`src/rtl/nr_div_scheduler.sv`:
```
`default_nettype none
// +--------------------------------------------------------------------------+
// | nr_div_scheduler: round-robin arbiter sharing one Newton-Raphson divider |
// | Rev 1.0 - initial release                                                |
// +--------------------------------------------------------------------------+
module nr_div_scheduler #(
  parameter int N_REQ   = 4,
  parameter int ITERS   = 8,
  parameter int TIMEOUT = 255
) (
  input  logic                clk,
  input  logic                rst,
  input  logic [N_REQ-1:0]    req_valid,
  output logic [N_REQ-1:0]    req_ready,
  input  logic [16*N_REQ-1:0] req_nr,
  input  logic [16*N_REQ-1:0] req_dr,
  output logic [N_REQ-1:0]    rsp_valid,
  output logic [15:0]         rsp_res,
  output logic                rsp_err,
  output logic                div_start,
  output logic [15:0]         div_nr,
  output logic [15:0]         div_dr,
  output logic [15:0]         div_guess,
  output logic [7:0]          div_iters,
  input  logic                div_done,
  input  logic [15:0]         div_res
);

  localparam int IW = (N_REQ > 1) ? $clog2(N_REQ) : 1;
  localparam int CW = (TIMEOUT > 1) ? $clog2(TIMEOUT + 1) : 1;
  localparam logic [N_REQ-1:0] ONE = {{(N_REQ-1){1'b0}}, 1'b1};

  typedef enum logic [1:0] {IDLE = 2'd0, START = 2'd1, WAIT = 2'd2, RESP = 2'd3} state_t;

  state_t          state_q;
  logic [IW-1:0]   ptr_q, ptr_d, idx_q;
  logic [CW-1:0]   cnt_q;
  logic [N_REQ-1:0] rsp_valid_q;
  logic [15:0]     rsp_res_q, nr_q, dr_q, guess_q;
  logic            rsp_err_q, div_start_q;

  logic            hi_vld, lo_vld, grant_vld;
  logic [IW-1:0]   hi_idx, lo_idx, grant_idx;
  logic [15:0]     sel_nr, sel_dr, seed_mag, seed;
  logic [16:0]     dr_mag;
  logic [4:0]      lead_pos;
  logic [31:0]     seed_wide;

  // Lowest requester at or above ptr wins; otherwise wrap to the lowest overall.
  always_comb begin
    hi_vld = 1'b0;
    hi_idx = '0;
    lo_vld = 1'b0;
    lo_idx = '0;
    for (int i = N_REQ - 1; i >= 0; i--) begin
      if (req_valid[i]) begin
        lo_vld = 1'b1;
        lo_idx = IW'(i);
        if (i >= int'(ptr_q)) begin
          hi_vld = 1'b1;
          hi_idx = IW'(i);
        end
      end
    end
  end

  assign grant_vld = lo_vld;
  assign grant_idx = hi_vld ? hi_idx : lo_idx;
  assign ptr_d     = (int'(grant_idx) == N_REQ - 1) ? '0 : grant_idx + 1'b1;
  assign req_ready = (state_q == IDLE && grant_vld) ? (ONE << grant_idx) : '0;
  assign sel_nr    = req_nr[{grant_idx, 4'b0000} +: 16];
  assign sel_dr    = req_dr[{grant_idx, 4'b0000} +: 16];

  // Magnitude in 17 bits so that -32768 maps to +32768 without overflow.
  assign dr_mag = sel_dr[15] ? (17'd0 - {1'b1, sel_dr}) : {1'b0, sel_dr};

  always_comb begin
    lead_pos = '0;
    for (int i = 0; i < 17; i++) begin
      if (dr_mag[i]) lead_pos = 5'(i);
    end
  end

  assign seed_wide = 32'd3 << (5'd18 - lead_pos);
  assign seed_mag  = (seed_wide > 32'h0000_7FFF) ? 16'h7FFF : seed_wide[15:0];
  assign seed      = sel_dr[15] ? (16'd0 - seed_mag) : seed_mag;

  always_ff @(posedge clk) begin
    if (rst) begin
      state_q     <= IDLE;
      ptr_q       <= '0;
      idx_q       <= '0;
      cnt_q       <= '0;
      rsp_valid_q <= '0;
      rsp_res_q   <= '0;
      rsp_err_q   <= 1'b0;
      div_start_q <= 1'b0;
      nr_q        <= '0;
      dr_q        <= '0;
      guess_q     <= '0;
    end else begin
      div_start_q <= 1'b0;
      rsp_valid_q <= '0;
      case (state_q)
        IDLE: begin
          if (grant_vld) begin
            idx_q   <= grant_idx;
            ptr_q   <= ptr_d;
            nr_q    <= sel_nr;
            dr_q    <= sel_dr;
            guess_q <= seed;
            if (sel_dr == 16'd0) begin
              rsp_res_q   <= sel_nr[15] ? 16'h8000 : 16'h7FFF;
              rsp_err_q   <= 1'b1;
              rsp_valid_q <= ONE << grant_idx;
              state_q     <= RESP;
            end else begin
              div_start_q <= 1'b1;
              state_q     <= START;
            end
          end
        end
        START: begin
          cnt_q   <= '0;
          state_q <= WAIT;
        end
        WAIT: begin
          if (div_done) begin
            rsp_res_q   <= div_res;
            rsp_err_q   <= 1'b0;
            rsp_valid_q <= ONE << idx_q;
            state_q     <= RESP;
          end else if (cnt_q == CW'(TIMEOUT - 1)) begin
            rsp_res_q   <= '0;
            rsp_err_q   <= 1'b1;
            rsp_valid_q <= ONE << idx_q;
            state_q     <= RESP;
          end else begin
            cnt_q <= cnt_q + 1'b1;
          end
        end
        default: state_q <= IDLE;
      endcase
    end
  end

  assign rsp_valid = rsp_valid_q;
  assign rsp_res   = rsp_res_q;
  assign rsp_err   = rsp_err_q;
  assign div_start = div_start_q;
  assign div_nr    = nr_q;
  assign div_dr    = dr_q;
  assign div_guess = guess_q;
  assign div_iters = 8'(ITERS);

endmodule
`default_nettype wire

```
`config.mk`:
```
export PLATFORM = asap7
export DESIGN_NAME = nr_div_scheduler
export DESIGN_NICKNAME = d
export VERILOG_FILES = /design/src/rtl/nr_div_scheduler.sv
export SDC_FILE = /design/constraint.sdc
export NUM_CORES = 1
export LEC_CHECK = 0
export BUFFER_PORTS_ARGS = -buffer_cell BUFx2_ASAP7_75t_R
export CAP_MARGIN = 20
export CORE_MARGIN = 1
export CORE_UTILIZATION = 58
export CORNER = WC
export CTS_CLUSTER_DIAMETER = 5
export DETAILED_ROUTE_END_ITERATION = 10
export HOLD_SLACK_MARGIN = 6.0
export PLACE_DENSITY = 0.95
export SYNTH_ARGS = -nofsm -noshare
export SYNTH_HDL_FRONTEND = slang
export SYNTH_SLANG_ARGS = --single-unit
```
`constraint.sdc`:
```
# times in ps, capacitances in fF
create_clock -name clk -period 2740 [get_ports clk]
set_input_delay 137 -clock clk [delete_from_list [all_inputs] [get_ports clk]]
set_output_delay 137 -clock clk [all_outputs]
set_load 1 [all_outputs]
```
`asap7_excerpts/config.mk`:
```
# Some lines of asap7/config.mk
# The design's config.mk overrides what is set with ?=.
export DONT_USE_CELLS          = *x1p*_ASAP7* *xp*_ASAP7*
export DONT_USE_CELLS          += SDF* ICG*
export IO_PLACER_H             ?= M4
export IO_PLACER_V             ?= M5
export MIN_ROUTING_LAYER       ?= M2
export MIN_CLK_ROUTING_LAYER   ?= M4
export MAX_ROUTING_LAYER       ?= M7
```
`asap7_excerpts/tech.lef`:
```
# Some lines of asap7/lef/asap7_tech_1x_201209.lef
LAYER M1
  TYPE ROUTING ;
  DIRECTION VERTICAL ;
  PITCH 0.036 ;
  WIDTH 0.018 ;
END M1
LAYER M2
  TYPE ROUTING ;
  DIRECTION HORIZONTAL ;
  WIDTH 0.018 ;
  PITCH 0.045 0.036 ;
END M2
LAYER M3
  TYPE ROUTING ;
  DIRECTION VERTICAL ;
  PITCH 0.036 ;
  WIDTH 0.018 ;
END M3
LAYER M4
  TYPE ROUTING ;
  DIRECTION HORIZONTAL ;
  PITCH 0.048 ;
  WIDTH 0.024 ;
END M4
LAYER M5
  TYPE ROUTING ;
  DIRECTION VERTICAL ;
  PITCH 0.048 ;
  WIDTH 0.024 ;
END M5
LAYER M6
  TYPE ROUTING ;
  DIRECTION HORIZONTAL ;
  PITCH 0.064 ;
  WIDTH 0.032 ;
END M6
LAYER M7
  TYPE ROUTING ;
  DIRECTION VERTICAL ;
  PITCH 0.064 ;
  WIDTH 0.032 ;
  TYPE ROUTING ;
  DIRECTION VERTICAL ;
END M7
# Some lines of asap7/lef/asap7sc7p5t_28_R_1x_220121a.lef
SITE asap7sc7p5t
  CLASS CORE ;
  SIZE 0.054 BY 0.270 ;
END asap7sc7p5t
```
`asap7_excerpts/setRC.tcl`:
```
# Some lines of asap7/setRC.tcl
# kohm/um and fF/um, for estimates until the routed wires are extracted.
set_layer_rc -layer M2 -resistance 4.62311E-02 -capacitance 1.84542E-01
set_layer_rc -layer M3 -resistance 3.63251E-02 -capacitance 1.53955E-01
set_layer_rc -layer M4 -resistance 2.03083E-02 -capacitance 1.89434E-01
set_layer_rc -layer M5 -resistance 1.93005E-02 -capacitance 1.71593E-01
set_layer_rc -layer M6 -resistance 1.18619E-02 -capacitance 1.76146E-01
set_layer_rc -layer M7 -resistance 1.25311E-02 -capacitance 1.47030E-01
set_wire_rc -signal -resistance 3.23151E-02 -capacitance 1.73323E-01
set_wire_rc -clock -resistance 5.13971E-02 -capacitance 1.44549E-01
```
`asap7_excerpts/cells.lib`:
```
/* Excerpt of the cell library that the flow read, with its values unchanged. It holds, for a
   selection of cell families, the type with the most total area after synthesis of run 1. Some
   cells of the worst setup path after layout of run 1 are included. Some of that path's arcs have
   their delay table, with only the index points near the path's slews and loads. Of an arc's
   conditions, only those that set its delay on the path are kept. Units and nominal conditions, the
   same in each file, are given once. Other cells, attributes and tables are omitted. */
/* asap7/lib/NLDM/asap7sc7p5t_AO_RVT_SS_nldm_211120.lib.gz */
library (asap7sc7p5t_AO_RVT_SS_nldm_211120) {
  delay_model : table_lookup;
  capacitive_load_unit (1,ff);
  leakage_power_unit : "1pW";
  time_unit : "1ps";
  voltage_unit : "1V";
  input_threshold_pct_fall : 50;
  input_threshold_pct_rise : 50;
  nom_temperature : 100;
  nom_voltage : 0.63;
  output_threshold_pct_fall : 50;
  output_threshold_pct_rise : 50;
  slew_lower_threshold_pct_fall : 10;
  slew_lower_threshold_pct_rise : 10;
  slew_upper_threshold_pct_fall : 90;
  slew_upper_threshold_pct_rise : 90;
  operating_conditions (PVT_0P63V_100C) {
    process : 1;
    temperature : 100;
    voltage : 0.63;
  }
  lu_table_template (delay_template_7x7_x1) {
    variable_1 : input_net_transition;
    variable_2 : total_output_net_capacitance;
  }
  cell (AO211x2_ASAP7_75t_R) {
    area : 0.23328;
    leakage_power () {
      value : 2513.79;
    }
    pin (Y) {
      direction : output;
      function : "(A1 * A2) + (B) + (C)";
      max_capacitance : 92.16;
    }
    pin (A1) {
      direction : input;
      capacitance : 0.843544;
    }
    pin (A2) {
      direction : input;
      capacitance : 0.793978;
    }
    pin (B) {
      direction : input;
      capacitance : 0.768002;
    }
    pin (C) {
      direction : input;
      capacitance : 0.807729;
    }
  }
  cell (AO21x1_ASAP7_75t_R) {
    area : 0.08748;
    pin (Y) {
      direction : output;
      function : "(A1 * A2) + (B)";
      max_capacitance : 46.08;
      timing () {
        related_pin : "A1";
        timing_sense : positive_unate;
        timing_type : combinational;
        cell_fall (delay_template_7x7_x1) {
          index_1 ("10, 20");
          index_2 ("5.76, 11.52, 23.04");
          values ( \
            "58.1717, 86.1846, 141.979", \
            "61.0042, 89.1069, 144.897" \
          );
        }
      }
    }
    pin (A1) {
      direction : input;
      capacitance : 0.514506;
    }
    pin (A2) {
      direction : input;
      capacitance : 0.528252;
    }
    pin (B) {
      direction : input;
      capacitance : 0.529141;
    }
  }
}
/* asap7/lib/NLDM/asap7sc7p5t_INVBUF_RVT_SS_nldm_220122.lib.gz */
library (asap7sc7p5t_INVBUF_RVT_SS_nldm_211120) {
  lu_table_template (delay_template_7x7_x1) {
    variable_1 : input_net_transition;
    variable_2 : total_output_net_capacitance;
  }
  cell (BUFx2_ASAP7_75t_R) {
    area : 0.0729;
    leakage_power () {
      value : 1885.9;
    }
    pin (Y) {
      direction : output;
      function : "A";
      max_capacitance : 92.16;
    }
    pin (A) {
      direction : input;
      capacitance : 0.5065;
    }
  }
  cell (BUFx3_ASAP7_75t_R) {
    area : 0.08748;
    pin (Y) {
      direction : output;
      function : "A";
      max_capacitance : 92.16;
      timing () {
        related_pin : "A";
        timing_sense : positive_unate;
        timing_type : combinational;
        cell_fall (delay_template_7x7_x1) {
          index_1 ("160, 320");
          index_2 ("11.52, 23.04, 46.08, 92.16");
          values ( \
            "82.5057, 101.724, 138.992, 212.794", \
            "102.165, 121.673, 158.937, 233.361" \
          );
        }
      }
    }
    pin (A) {
      direction : input;
      capacitance : 0.587707;
    }
  }
}
/* asap7/lib/NLDM/asap7sc7p5t_OA_RVT_SS_nldm_211120.lib.gz */
library (asap7sc7p5t_OA_RVT_SS_nldm_211120) {
  lu_table_template (delay_template_7x7_x1) {
    variable_1 : input_net_transition;
    variable_2 : total_output_net_capacitance;
  }
  cell (OA211x2_ASAP7_75t_R) {
    area : 0.11664;
    leakage_power () {
      value : 2244.72;
    }
    pin (Y) {
      direction : output;
      function : "(A1 * B * C) + (A2 * B * C)";
      max_capacitance : 92.16;
    }
    pin (A1) {
      direction : input;
      capacitance : 0.452518;
    }
    pin (A2) {
      direction : input;
      capacitance : 0.481403;
    }
    pin (B) {
      direction : input;
      capacitance : 0.364942;
    }
    pin (C) {
      direction : input;
      capacitance : 0.375156;
    }
  }
  cell (OAI21x1_ASAP7_75t_R) {
    area : 0.11664;
    pin (Y) {
      direction : output;
      function : "(!A1 * !A2) + (!B)";
      max_capacitance : 46.08;
      timing () {
        related_pin : "B";
        timing_sense : negative_unate;
        timing_type : combinational;
        when : "(!A1 * A2)";
        cell_fall (delay_template_7x7_x1) {
          index_1 ("160, 320");
          index_2 ("5.76, 11.52, 23.04");
          values ( \
            "79.5789, 112.051, 162.29", \
            "106.97, 150.131, 216.462" \
          );
        }
      }
    }
    pin (A1) {
      direction : input;
      capacitance : 1.02824;
    }
    pin (A2) {
      direction : input;
      capacitance : 0.874367;
    }
    pin (B) {
      direction : input;
      capacitance : 1.16756;
    }
  }
}
/* asap7/lib/NLDM/asap7sc7p5t_SEQ_RVT_SS_nldm_220123.lib */
library (asap7sc7p5t_SEQ_RVT_SS_nldm_220123) {
  cell (DFFHQNx1_ASAP7_75t_R) {
    area : 0.2916;
    leakage_power () {
      value : 3148.24;
    }
    pin (QN) {
      direction : output;
      function : "IQN";
      max_capacitance : 46.08;
    }
    pin (CLK) {
      direction : input;
      capacitance : 0.446638;
    }
    pin (D) {
      direction : input;
      capacitance : 0.524726;
    }
    ff (IQN,IQNN) {
      clocked_on : "CLK";
      next_state : "!D";
    }
  }
}
/* asap7/lib/NLDM/asap7sc7p5t_SIMPLE_RVT_SS_nldm_211120.lib.gz */
library (asap7sc7p5t_SIMPLE_RVT_SS_nldm_211120) {
  lu_table_template (delay_template_7x7_x1) {
    variable_1 : input_net_transition;
    variable_2 : total_output_net_capacitance;
  }
  cell (AND4x1_ASAP7_75t_R) {
    area : 0.10206;
    pin (Y) {
      direction : output;
      function : "(A * B * C * D)";
      max_capacitance : 46.08;
      timing () {
        related_pin : "C";
        timing_sense : positive_unate;
        timing_type : combinational;
        cell_fall (delay_template_7x7_x1) {
          index_1 ("20, 40");
          index_2 ("0.72, 1.44");
          values ( \
            "27.9816, 32.0634", \
            "34.5392, 38.6441" \
          );
        }
      }
    }
    pin (A) {
      direction : input;
      capacitance : 0.553061;
    }
    pin (B) {
      direction : input;
      capacitance : 0.510941;
    }
    pin (C) {
      direction : input;
      capacitance : 0.507309;
    }
    pin (D) {
      direction : input;
      capacitance : 0.526481;
    }
  }
  cell (OR4x1_ASAP7_75t_R) {
    area : 0.10206;
    pin (Y) {
      direction : output;
      function : "(A) + (B) + (C) + (D)";
      max_capacitance : 46.08;
      timing () {
        related_pin : "B";
        timing_sense : positive_unate;
        timing_type : combinational;
        cell_fall (delay_template_7x7_x1) {
          index_1 ("20, 40, 80");
          index_2 ("5.76, 11.52, 23.04");
          values ( \
            "89.3761, 118.943, 175.312", \
            "93.4106, 122.963, 179.326", \
            "101.497, 131.176, 187.468" \
          );
        }
      }
    }
    pin (A) {
      direction : input;
      capacitance : 0.553988;
    }
    pin (B) {
      direction : input;
      capacitance : 0.50988;
    }
    pin (C) {
      direction : input;
      capacitance : 0.505853;
    }
    pin (D) {
      direction : input;
      capacitance : 0.524946;
    }
  }
}
```
* Cells and area after synthesis of run 1, for the excerpt's cell types
** Cells by type
- DFFHQNx1 :: number 82, total area 23.911 um^2
- OA211x2 :: number 114, total area 13.297 um^2
- AO211x2 :: number 28, total area 6.532 um^2
- BUFx2 :: number 89, total area 6.488 um^2
- AO21x1 :: number 45, total area 3.937 um^2
- OAI21x1 :: number 22, total area 2.566 um^2
- AND4x1 :: number 8, total area 0.816 um^2
- BUFx3 :: number 7, total area 0.612 um^2
- OR4x1 :: number 4, total area 0.408 um^2
- other types (38) :: number 458, total area 40.693 um^2
- all cells :: number 857, total area 99.261 um^2

* Worst setup path after layout of run 1, arc by arc
With extracted wires. A load is pins plus wire; the timer also models wire resistance, so a delay can differ from the table's value at that load.
** Start of the path
- Path kind :: flip-flop to flip-flop
- Launch clock arrival :: 92.8 ps
** Arcs
- DFFHQNx1 :: timing arc CLK->QN, transitions rise->fall, input wire delay 0.0 ps, input slew 38.0 ps, load capacitance 5.77 fF, arc delay 120.4 ps
- OAI21x1 :: timing arc B->Y, transitions fall->rise, input wire delay 1.1 ps, input slew 84.0 ps, load capacitance 0.79 fF, arc delay 23.4 ps
- AO221x1 :: timing arc C->Y, transitions rise->rise, input wire delay 0.1 ps, input slew 30.9 ps, load capacitance 13.69 fF, arc delay 117.7 ps
- OAI21x1 :: timing arc B->Y, transitions rise->fall, input wire delay 2.4 ps, input slew 211.1 ps, load capacitance 13.41 fF, arc delay 132.9 ps
- BUFx3 :: timing arc A->Y, transitions fall->fall, input wire delay 1.2 ps, input slew 169.7 ps, load capacitance 45.23 fF, arc delay 124.5 ps
- AO211x2 :: timing arc A2->Y, transitions fall->fall, input wire delay 9.7 ps, input slew 182.7 ps, load capacitance 3.81 fF, arc delay 65.5 ps
- AO22x1 :: timing arc A2->Y, transitions fall->fall, input wire delay 0.2 ps, input slew 32.9 ps, load capacitance 1.93 fF, arc delay 51.8 ps
- OR4x1 :: timing arc B->Y, transitions fall->fall, input wire delay 0.2 ps, input slew 29.9 ps, load capacitance 8.99 fF, arc delay 107.2 ps
- OR4x1 :: timing arc A->Y, transitions fall->fall, input wire delay 1.5 ps, input slew 108.8 ps, load capacitance 3.15 fF, arc delay 90.6 ps
- OR3x2 :: timing arc B->Y, transitions fall->fall, input wire delay 0.3 ps, input slew 49.5 ps, load capacitance 3.29 fF, arc delay 70.5 ps
- AO21x2 :: timing arc A2->Y, transitions fall->fall, input wire delay 0.2 ps, input slew 34.7 ps, load capacitance 3.46 fF, arc delay 51.3 ps
- OR3x1 :: timing arc B->Y, transitions fall->fall, input wire delay 0.2 ps, input slew 28.3 ps, load capacitance 2.77 fF, arc delay 61.1 ps
- AND2x4 :: timing arc A->Y, transitions fall->fall, input wire delay 0.3 ps, input slew 39.8 ps, load capacitance 2.89 fF, arc delay 41.0 ps
- AO21x1 :: timing arc A1->Y, transitions fall->fall, input wire delay 0.4 ps, input slew 15.5 ps, load capacitance 7.72 fF, arc delay 69.0 ps
- OR3x1 :: timing arc B->Y, transitions fall->fall, input wire delay 0.4 ps, input slew 87.9 ps, load capacitance 1.65 fF, arc delay 65.6 ps
- AND4x1 :: timing arc C->Y, transitions fall->fall, input wire delay 0.1 ps, input slew 30.1 ps, load capacitance 1.02 fF, arc delay 33.0 ps
- AOI211x1 :: timing arc C->Y, transitions fall->rise, input wire delay 0.1 ps, input slew 19.4 ps, load capacitance 0.55 fF, arc delay 20.2 ps
** End of the path
- Arrival time :: 1356.8 ps
- Data required time :: 2811.7 ps
- Slack :: 1454.9 ps

==> summary.md, run 1 <==
| Metric | Value |
|---|---|
| Status | completed |
| Maximum clock path buffer count | 2 |
| Crit path time final | between 1000 and 1500 ps |
| Fraction of layout cells with a size suffix above 1 | 0.4881 |
| Post-synthesis cell type count | 47 |
| Vias in the first global route | roughly 7600 |
| Detailed placement HPWL | 1.819 mm |
| H-tree levels | 3 |
| CP Buf/Inv Count | 1 |
| Period utilization | 0.4690 |
| Pins over their slew limit | 0 |
| DRT M2 WL | 793 µm |
| Final setup viols | 0 |
| Fraction of registers with async set/reset | 0 |
| Layout Nets | 1152 |
| Stages on worst setup path | 16 |
| Clock skew | 5.997 ps |
| Worst-skew pair later-pin latency | roughly 94 ps |
| Grt ovf | 0 |
| Initial Util | 0.5885 |
| Post-route ant nets | 0 |
| FF-to-FF path depth | 16 |
| Last weighted congestion value of the routability-driven placer | 0.5614 |
| Hold Fails Final Rpt | 0 |
| Slew @ Worst Pin | roughly 260 ps |
| Worst-path cell chain | OAI21x1 -> AO221x1 -> OAI21x1 -> BUFx3 -> AO211x2 -> AO22x1 -> OR4x1 -> OR4x1 -> OR3x2 -> AO21x2 -> OR3x1 -> AND2x4 -> AO21x1 -> OR3x1 -> AND4x1 -> AOI211x1 |
| First-pass GRT wire length | about 3.6 mm |
| Layout area overhead | 13.88% |
| Worst IR drop on VDD | 0.4377 mV |
| CP top delay family | compound AO/OA/AOI/OAI gates |
| Hold buffers post-CTS | 0 |
| Max_cap viols | 0 |
| Startpoint types | flip-flop |
| Synth top area share | 0.2409 |
| Die width | around 15 µm |
| Area leader, netlist | DFFHQNx1 |
| Post-CTS Setup Bufs | 0 |
| Port Buf Inserts | between 200 and 250 |
| Fmax | approximately 0.78 GHz |
| Ys Warns | 1 |
| Syn Inst Count | 857 |
| Setup crit start | ptr_q[1]$_SDFFE_PP0P_ |
| Die height | between 15 and 20 µm |
| TritonCTS clock tree | done |
| DRT iter0 DRCs | about 220 |
| Hold wc startpoint | rsp_err$_SDFFE_PP0P_ |
| Vias | approximately 8200 |
| Number of I/O pins | 233 |
| Drt first pass iters | 4 |
| Setup TNS | 0 ps |
| GRT Util Overall | 0.1197 |
| Reg-to-Reg Start | ptr_q[1]$_SDFFE_PP0P_ |
| Reg clk slew, reported paths | between 30 and 40 ps |
| Ant. Diodes | 0 |
| Num rows | 48 |
| M4 WL post-DR | 328 µm |
| Sequential share of the synthesized area | 0.2409 |
| Avg Synthesized Cell Area | between 0.1 and 0.15 µm² |
| Leak pwr | 1271 nW |
| Drt drc | 0 |
| Die ar. | approximately 230 µm² |
| Final Hold Slack | 88.26 ps |
| PwrDens | 1358 nW/µm² |
| M3 wire len | between 1 and 1.5 mm |
| RSZ-0062 raised after global routing | false |
| Crit Path Max Fanout | 55 |
| Cell with the most instances after synthesis | INVx1 |
| Yosys reg bits | 82 |
| Via density | 7.469 |
| Kind of end point of the critical path | flip-flop |
| Register area | approximately 24 µm² |
| WL/cell | a little over 2 µm |
| Clock root buffer master | BUFx4 |
| Crit-path max cell delay | 133 ps |
| Slowest stage cell, crit path | OAI21x1 |
| Fillers | 865 |
| Hold path depth | 1 |
| Slew Limit Headroom | 0.1898 |
| Ys flop type | DFFHQNx1 |
| HP Class | reg2reg |
| Mapped cell area | 99.26 µm² |
| Synth top area cells | DFFHQNx1 (24%), OA211x2 (13%), AO211x2 (6.6%) |
| CP Class | reg2reg |
| WP data required | 2812 ps |
| Area occupied by multi-input gates | approximately 61 µm² |
| Core area | between 150 and 200 µm² |
| Largest net degree at the start of global routing | between 50 and 60 |
| CP Data Arrival Time | 1357 ps |
| CTS Sinks | 82 |
| CTS Buf Count | 9 |
| CTS resizes | 0 |
| Final WL | 2.288 mm |
| Synth cell count leaders | INVx1 (118), OA211x2 (114), BUFx2 (89) |
cell families (layout without fill, tap and decap cells):
family | Yosys count | after routing | share of synthesized area
buf+inv | 226 | 369 | 0.1397
flops | 82 | 82 | 0.2409
compound gates | 305 | 305 | 0.3937
other cells | 2 | 8 | 0.0008813
xor+xnor | 6 | 6 | 0.009841
simple gates | 236 | 236 | 0.2150
final timing paths:
check / slack (ps) / end
max: 1455 / div_guess[9]$_SDFFE_PP0P_
min: 88 / rsp_err$_SDFFE_PP0P_
max reg2reg: 1455 / div_guess[9]$_SDFFE_PP0P_
min reg2reg: 88 / rsp_err$_SDFFE_PP0P_
registers in the layout, summed over array words and instances, names as in the netlist:
| signal | cells |
|---|---|
| div_start | 1 |
| ptr_q | 2 |
| div_guess | 14 |
| idx_q | 2 |
| state_q | 2 |
| rsp_err | 1 |
| rsp_valid | 4 |
| rsp_res | 16 |
| div_dr | 16 |
| div_nr | 16 |
| cnt_q | 8 |
worst register-to-register path, delay by kind of cell (launching register included):
family	cells	stage delay (ps)
buffers and inverters	1	126
AND/OR/NAND/NOR	7	472
AO/OA/AOI/OAI	8	546
flip-flops	1	120
cells in the final DEF (no fill, tap or decap), drive strengths merged, types with 4 or more instances in the layout:
cell / netlist / routed
OA22: 5 / 5
XNOR2: 4 / 4
DFFHQN: 82 / 82
AO22: 9 / 9
AND3: 28 / 28
OR3: 24 / 24
BUF: 106 / 246
OR2: 15 / 15
AO32: 7 / 7
AO21: 46 / 46
AOI211: 11 / 11
AND4: 8 / 8
OA21: 22 / 22
TIELO: 1 / 7
AND2: 43 / 43
NOR2: 34 / 34
NAND2: 72 / 72
OR4: 5 / 5
OA211: 114 / 114
OAI21: 22 / 22
INV: 120 / 122
AOI21: 20 / 20
AO221: 7 / 7
AO211: 28 / 28
AOI22: 6 / 6
layout make-up:
cell class                 count  area share
multi-input combinational    547      0.5431
sequential                    82      0.2115
timing repair buffer         233      0.1504
inverter                     120     0.04682
tap                           96     0.02476
clock buffer                  13     0.01586
clock inverter                 3    0.004385
tie                            8    0.003096
per-layer routing:
layer | up-vias | share of wire | global-route usage
M2 | 4229 | 0.35 | 0.2697
M5 | 0 | 0.058 | 0.04457
M7 | - | 0 | 0
M4 | 128 | 0.14 | 0.04716
M6 | 0 | 0 | 0
M3 | 643 | 0.45 | 0.2252
M1 | 3231 | - | -
metrics by stage:
step	area [µm²]	setup WS, ps	utilization	total power [mW]	std cells
2_1_floorplan	99.52	1766	-	0.1235	863
3_3_place_gp	110.8	1419	0.6566	0.1324	1086
3_5_place_dp	110.8	1401	0.6566	0.1337	1086
4_1_cts	113.0	1466	0.6702	0.1532	1102
5_1_grt	113.0	1413	0.6702	0.1589	1102
6_report	113.0	1455	0.6702	0.1535	1102
report_power, final:
group	leakage (nW)	internal, mW	total, mW	switching [mW]
Sequential	225	0.0364	0.0389	0.00226
Combinational	1010	0.0441	0.0941	0.0490
Clock	37.5	0.0102	0.0204	0.0102
Total	1270	0.0907	0.153	0.0615
Power figures use the tool's default switching activity.
==> inputs of run 2 (changes only) <==
Settings changed: ABC_AREA set to 1, CORE_UTILIZATION 58 to 53, PLACE_DENSITY 0.95 to 0.91.
Clock period 2740 ps to 1220 ps, I/O delays scaled along.
==> run 2 against run 1 <==
Against the previous run:
- core utilization decreased by 3.7 points
- power grew 120%
- global-route usage decreased by 1.4 points
- critical path type unchanged
- largest cell class unchanged
- highest routed layer unchanged
==> summary.md, run 2 <==
| Metric | Value |
|---|---|
| Vias | 7591 (was 8231) |
| Most frequent cells in the layout | BUFx2 (235), INVx1 (133), OA21x2 (103), DFFHQNx1 (82), AO21x1 (76) (was BUFx2 (232), INVx1 (117), OA211x2 (114), DFFHQNx1 (82), NAND2x1 (72)) |
| CP Class | reg2reg (unchanged) |
| Startpoint types | flip-flop (unchanged) |
| Fmax | 0.8826 GHz (was 0.7781 GHz) |
| Final setup viols | 0 (unchanged) |
| Post-CTS Setup Bufs | 0 (unchanged) |
| Drt drc | 0 (unchanged) |
| DRT iter0 DRCs | 80 (was 224) |
| Synth top area share | 0.2539 (was 0.2409) |
| Largest net degree at the start of global routing | 48 (was 56) |
| Cell with the most instances after synthesis | INVx1 (unchanged) |
| Detailed placement HPWL | 1.630 mm (was 1.819 mm) |
| Die width | 15.33 µm (was 15.08 µm) |
| Layout area overhead | 18.24% (was 13.88%) |
| Yosys reg bits | 82 (unchanged) |
| Vias in the first global route | 7375 (was 7564) |
| Die height | 15.33 µm (was 15.08 µm) |
| Slew Limit Headroom | 0.2377 (was 0.1898) |
| Worst-skew pair later-pin latency | 97 ps (was 94 ps) |
| Drt first pass iters | 4 (unchanged) |
| Sequential share of the synthesized area | 0.2539 (was 0.2409) |
| Ys Warns | 1 (unchanged) |
| Power Total | 0.3365 mW (was 0.1535 mW) |
| Core area | 175.7 µm² (was 168.7 µm²) |
| Worst IR drop on VDD | 0.9206 mV (was 0.4377 mV) |
| Via density | 6.676 (was 7.469) |
| Pins over their slew limit | 0 (unchanged) |
| PwrDens | 3023 nW/µm² (was 1358 nW/µm²) |
| First-pass GRT wire length | 3.272 mm (was 3.593 mm) |
| Mapped cell area | 94.16 µm² (was 99.26 µm²) |
| Dpl cell area | 108.9 µm² (was 110.8 µm²) |
| Post-route ant nets | 0 (unchanged) |
| Period utilization | 0.9287 (was 0.4690) |
| HP Class | in2reg (was reg2reg) |
| Clock root buffer master | BUFx4 (unchanged) |
| Port Buf Inserts | 224 (unchanged) |
| Syn Inst Count | 852 (was 857) |
| Clock skew | 7.280 ps (was 5.997 ps) |
| RSZ-0062 raised after global routing | false (unchanged) |
| Kind of end point of the critical path | flip-flop (unchanged) |
| H-tree levels | 3 (unchanged) |
| Reg clk slew, reported paths | 45 ps (was 39 ps) |
| Slew @ Worst Pin | 243.9 ps (was 259.3 ps) |
| Die ar. | 234.9 µm² (was 227.5 µm²) |
| Max_cap viols | 0 (unchanged) |
| Maximum clock path buffer count | 2 (unchanged) |
| Avg Synthesized Cell Area | 0.1105 µm² (was 0.1158 µm²) |
| Hold Fails Final Rpt | 0 (unchanged) |
| WP data required | 1296 ps (was 2812 ps) |
| WL/cell | 1.790 µm (was 2.076 µm) |
| GRT Util Overall | 0.1060 (was 0.1197) |
| CTS Buf Count | 9 (unchanged) |
| Final WL | 2.035 mm (was 2.288 mm) |
| Crit Path Max Fanout | 25 (was 55) |
| Num rows | 49 (was 48) |
| Fraction of layout cells with a size suffix above 1 | 0.4119 (was 0.4881) |
| Synth cell count leaders | INVx1 (135), OA21x2 (103), DFFHQNx1 (82) (was INVx1 (118), OA211x2 (114), BUFx2 (89)) |
| Layout Utilization | 0.6335 (was 0.6702) |
| Area leader, netlist | DFFHQNx1 (unchanged) |
| Setup TNS | 0 ps (unchanged) |
| CTS resizes | 0 (unchanged) |
| Final Hold Slack | 16.17 ps (was 88.26 ps) |
| Last weighted congestion value of the routability-driven placer | 0.5998 (was 0.5614) |
| Initial Util | 0.5358 (was 0.5885) |
| Grt ovf | 0 (unchanged) |
| CP Data Arrival Time | 1209 ps (was 1357 ps) |
| Ys flop type | DFFHQNx1 (unchanged) |
| Number of I/O pins | 233 (unchanged) |
| Fillers | 942 (was 865) |
| Fin cells | 1137 (was 1102) |
| Ant. Diodes | 0 (unchanged) |
| Commonest non-fill, non-tap cell in the layout | BUFx2 (unchanged) |
| Status | completed (unchanged) |
| Synth top area cells | DFFHQNx1 (25%), OA21x2 (11%), AOI21x1 (9.0%) (was DFFHQNx1 (24%), OA211x2 (13%), AO211x2 (6.6%)) |
| Crit path time final | 1133 ps (was 1285 ps) |
| Layout Nets | 1185 (was 1152) |
| Post-synthesis cell type count | 37 (was 47) |
| Worst slack at placement | 95.62 ps (was 1401 ps) |
| Register area | 23.91 µm² (unchanged) |
| Hold buffers post-CTS | 0 (unchanged) |
| Fin area | 111.3 µm² (was 113.0 µm²) |
| Cell total after placement | 1121 (was 1086) |
| CTS Sinks | 82 (unchanged) |
| Area occupied by multi-input gates | 58.12 µm² (was 61.40 µm²) |
| Leak pwr | 1268 nW (was 1271 nW) |
| Fraction of registers with async set/reset | 0 (unchanged) |
| Final worst slack | 86.93 ps (was 1455 ps) |
| TritonCTS clock tree | done (unchanged) |
## run 2: critical path: stages, from the launching register on
cell	delay, ps
DFFHQNx1	118
OAI21x1	49
AND2x4	41
INVx1	14
OAI21x1	91
BUFx3	73
BUFx5	63
AOI21x1	23
AO32x1	73
NAND2x1	35
NOR2x2	29
AO21x1	38
XOR2x2	59
NOR2x2	35
OAI21x1	33
OAI21x1	41
XOR2x2	63
AOI21x1	33
NOR2x2	63
INVx1	37
AND2x2	43
NOR2x1	18
OA21x2	31
## run 2: cell type report
class                           count  area share
Timing Repair Buffer              238      0.1568
Tap cell                           98     0.02567
Multi-Input combinational cell    555      0.5220
Sequential cell                    82      0.2148
Clock buffer                       10     0.01008
Tie cell                            8    0.003143
Inverter                          140     0.05592
Clock inverter                      6     0.01166
## run 2: power by group
| group | total [mW] | switching [mW] | internal, mW | leakage [nW] |
|---|---|---|---|---|
| Combinational | 0.204 | 0.115 | 0.0884 | 1010 |
| Clock | 0.0414 | 0.0253 | 0.0161 | 30.5 |
| Sequential | 0.0908 | 0.00646 | 0.0841 | 226 |
## run 2: cells by family (layout without fill, tap and decap cells)
group,Yosys count,count (layout),synth area share
flip-flops,82,82,0.2539
XOR/XNOR,14,14,0.02447
other,2,8,0.0009291
AO/OA/AOI/OAI,313,313,0.3504
buffers and inverters,213,394,0.1279
AND/OR/NAND/NOR,228,228,0.2423
## run 2: routing by layer
layer | vias up | track usage | part of all wire | routed length [µm]
M1 | 3108 | - | - | -
M2 | 3846 | 0.2367 | 0.36 | 732
M3 | 495 | 0.2101 | 0.46 | 939
M4 | 142 | 0.03166 | 0.11 | 226
M5 | 0 | 0.03861 | 0.067 | 136
M6 | 0 | 0 | 0 | 0
M7 | - | 0 | 0 | 0
## run 2: worst paths after layout
check / to / slack, ps / cells after the start / start
min reg2reg: rsp_err$_SDFFE_PP0P_ / 87 / 1 / rsp_err$_SDFFE_PP0P_
min: rsp_res[6]$_SDFFE_PP0P_ / 16 / 3 / div_res[6]
max: div_guess[4]$_SDFFE_PP0P_ / 87 / 22 / ptr_q[1]$_SDFFE_PP0P_
max reg2reg: div_guess[4]$_SDFFE_PP0P_ / 87 / 22 / ptr_q[1]$_SDFFE_PP0P_
==> inputs of run 3 (changes only) <==
Settings changed: CORE_ASPECT_RATIO set to 0.75, CORE_UTILIZATION 53 to 57, PLACE_DENSITY 0.91 to 0.95, REMOVE_ABC_BUFFERS set to 1.
Clock period 1220 ps to 1315 ps, I/O delays scaled along.
==> run 3 against run 2 <==
Against the previous run:
- register-to-register slack improved by 38 ps
- wire length rose by 6.6%
- clock power decreased by 5%
- clock skew is 0.24 ps lower
- first-iteration DRC count is 85% higher
- die area shrank 5.9%
- via count grew 1.7%
- core utilization up 6.3 points
- count of clock-buffer cells in the layout decreased by 1
- critical path type unchanged
- critical endpoint is now div_guess[13]$_SDFFE_PP0P_
- largest cell class unchanged
==> summary.md, run 3 (synthesis results as in run 2) <==
| Metric | Value |
|---|---|
| Reg clk slew, reported paths | 49 ps (was 45 ps) |
| M3 wire len | 961 µm (was 939 µm) |
| Num rows | 40 (was 49) |
| Slew @ Worst Pin | 238.6 ps (was 243.9 ps) |
| FF-to-FF path depth | 24 (was 22) |
| HP Class | in2reg (unchanged) |
| WP data required | 1390 ps (was 1296 ps) |
| Vias | 7722 (was 7591) |
| Die height | 13.13 µm (was 15.33 µm) |
| Layout area overhead | 18.18% (was 18.24%) |
| Fillers | 817 (was 942) |
| Hold Fails Final Rpt | 0 (unchanged) |
| Kind of end point of the critical path | flip-flop (unchanged) |
| Port Buf Inserts | 224 (unchanged) |
| Hold buffers post-CTS | 0 (unchanged) |
| Clock power share | 0.125 (was 0.123) |
| Fraction of layout cells with a size suffix above 1 | 0.4131 (was 0.4119) |
| CTS Sinks | 82 (unchanged) |
| DRT iter0 DRCs | 148 (was 80) |
| Status | completed (unchanged) |
| Crit Path Max Fanout | 18 (was 25) |
| Slew Limit Headroom | 0.2544 (was 0.2377) |
| Detailed placement HPWL | 1.728 mm (was 1.630 mm) |
| GRT Util Overall | 0.1183 (was 0.1060) |
| Grt ovf | 0 (unchanged) |
| CP Class | reg2reg (unchanged) |
| CTS resizes | 0 (unchanged) |
| Max_cap viols | 0 (unchanged) |
| CP Data Arrival Time | 1265 ps (was 1209 ps) |
| Core area | 159.8 µm² (was 175.7 µm²) |
| H-tree levels | 3 (unchanged) |
| Leak pwr | 1270 nW (was 1268 nW) |
| Worst IR drop on VDD | 1.534 mV (was 0.9206 mV) |
| Period utilization | 0.9051 (was 0.9287) |
| Flop pwr share | 0.269 (was 0.270) |
| Commonest non-fill, non-tap cell in the layout | BUFx2 (unchanged) |
| Net Sw Frac | 0.4424 (was 0.4360) |
| WL/cell | 1.935 µm (was 1.790 µm) |
| Sw Pwr | 0.1390 mW (was 0.1467 mW) |
| Ant. Diodes | 0 (unchanged) |
| Drt drc | 0 (unchanged) |
| Fmax | 0.8402 GHz (was 0.8826 GHz) |
| Pint | 0.1740 mW (was 0.1885 mW) |
| Top routing layer used | M5 (unchanged) |
| DRT M2 WL | 741 µm (was 732 µm) |
| First-pass GRT wire length | 3.449 mm (was 3.272 mm) |
| Via density | 6.888 (was 6.676) |
| Vias in the first global route | 7412 (was 7375) |
| Die ar. | 221.1 µm² (was 234.9 µm²) |
| Last weighted congestion value of the routability-driven placer | 0.5829 (was 0.5998) |
| Maximum clock path buffer count | 2 (unchanged) |
| Worst-skew pair later-pin latency | 99 ps (was 97 ps) |
| RSZ-0062 raised after global routing | false (unchanged) |
| TritonCTS clock tree | done (unchanged) |
| Startpoint types | flip-flop (unchanged) |
| Final Hold Slack | 16.79 ps (was 16.17 ps) |
| Final WL | 2.169 mm (was 2.035 mm) |
| Number of I/O pins | 233 (unchanged) |
| Initial Util | 0.5892 (was 0.5358) |
| Hold path depth | 3 (unchanged) |
| Clock skew | 7.035 ps (was 7.280 ps) |
| M4 WL post-DR | 368 µm (was 226 µm) |
| CTS Buf Count | 9 (unchanged) |
| Logic pwr share | 0.606 (was 0.607) |
| Drt first pass iters | 4 (unchanged) |
| Layout Utilization | 0.6964 (was 0.6335) |
| Post-CTS Setup Bufs | 0 (unchanged) |
| Layout Nets | 1187 (was 1185) |
| Clock root buffer master | BUFx4 (unchanged) |
| Largest net degree at the start of global routing | 44 (was 48) |
| Pins over their slew limit | 0 (unchanged) |
| Post-route ant nets | 0 (unchanged) |
| Most frequent cells in the layout | BUFx2 (239), INVx1 (133), OA21x2 (103), DFFHQNx1 (82), AO21x1 (76) (was BUFx2 (235), INVx1 (133), OA21x2 (103), DFFHQNx1 (82), AO21x1 (76)) |
| Die width | 16.84 µm (was 15.33 µm) |
| PwrDens | 2824 nW/µm² (was 3023 nW/µm²) |
| Crit path time final | 1190 ps (was 1133 ps) |
| Final setup viols | 0 (unchanged) |
==> run 3: cell count changes in the layout (fill, tap and decap cells not counted), sizes merged <==
| cell | before | now |
|---|---|---|
| INV | 143 | 142 |
| BUF | 248 | 249 |
| CKINVDC | 3 | 5 |
==> run 3: final cells by class <==
type                            instances  area (µm²)  area share
Clock buffer                            9      0.9185    0.008255
Tie cell                                8      0.3499    0.003145
Clock inverter                          7       1.881     0.01690
Tap cell                               80       2.333     0.02096
Inverter                              140       6.226     0.05595
Timing Repair Buffer                  240       17.54      0.1576
Sequential cell                        82       23.91      0.2149
Multi-Input combinational cell        555       58.12      0.5223
==> run 3: critical path: stages (launching register included) <==
cell	delay, ps
DFFHQNx1	103
AND2x2	49
NAND2x2	65
NAND2x1	39
INVx1	27
OAI21x1	78
BUFx2	102
AOI21x1	32
AO32x1	60
AND2x2	47
NAND2x2	21
NOR2x2	23
AND3x1	46
NAND2x1	19
INVx1	36
NOR2x2	43
OAI21x1	33
OAI21x1	43
XOR2x2	56
AOI21x1	45
NOR2x2	63
INVx1	38
AND3x1	45
NOR2x1	21
AOI21x1	18
==> run 3: metrics by stage <==
step                setup TNS, ps  instance area, µm²  total power, mW  setup slack, ps  cells
global placement                0               108.5           0.2738            170.4   1105
detailed placement              0               108.5           0.2771            149.0   1105
floorplan                  -112.3               88.57           0.2421           -25.95    785
global route                    0               111.3           0.3270            76.74   1121
finish                          0               111.3           0.3143            124.9   1121
CTS                             0               111.3           0.3150            133.3   1121
==> run 3: final timing paths <==
path                                                    to                   from  slack [ps]
worst max-delay path            div_guess[13]$_SDFFE_PP0P_  ptr_q[0]$_SDFFE_PP0P_         125
worst min-delay path              rsp_res[10]$_SDFFE_PP0P_            div_res[10]          17
worst min register to register        rsp_err$_SDFFE_PP0P_   rsp_err$_SDFFE_PP0P_          91
worst max register to register  div_guess[13]$_SDFFE_PP0P_  ptr_q[0]$_SDFFE_PP0P_         125
==> run 3: layer usage <==
metal / global-route usage / vias to the layer above
M3: 0.2220 / 587
M5: 0.03752 / 0
M6: 0 / 0
M4: 0.07289 / 123
M2: 0.2501 / 3898
M7: 0 / -
M1: - / 3114
==> run 3: power by group through the flow <==
stage	logic [mW]	clock network (mW)	registers [mW]
finish	0.190	0.0394	0.0844
global route	0.200	0.0416	0.0851
CTS	0.191	0.0399	0.0844
detailed placement	0.190	0	0.0871
global placement	0.187	0	0.0868
floorplan	0.156	0	0.0861
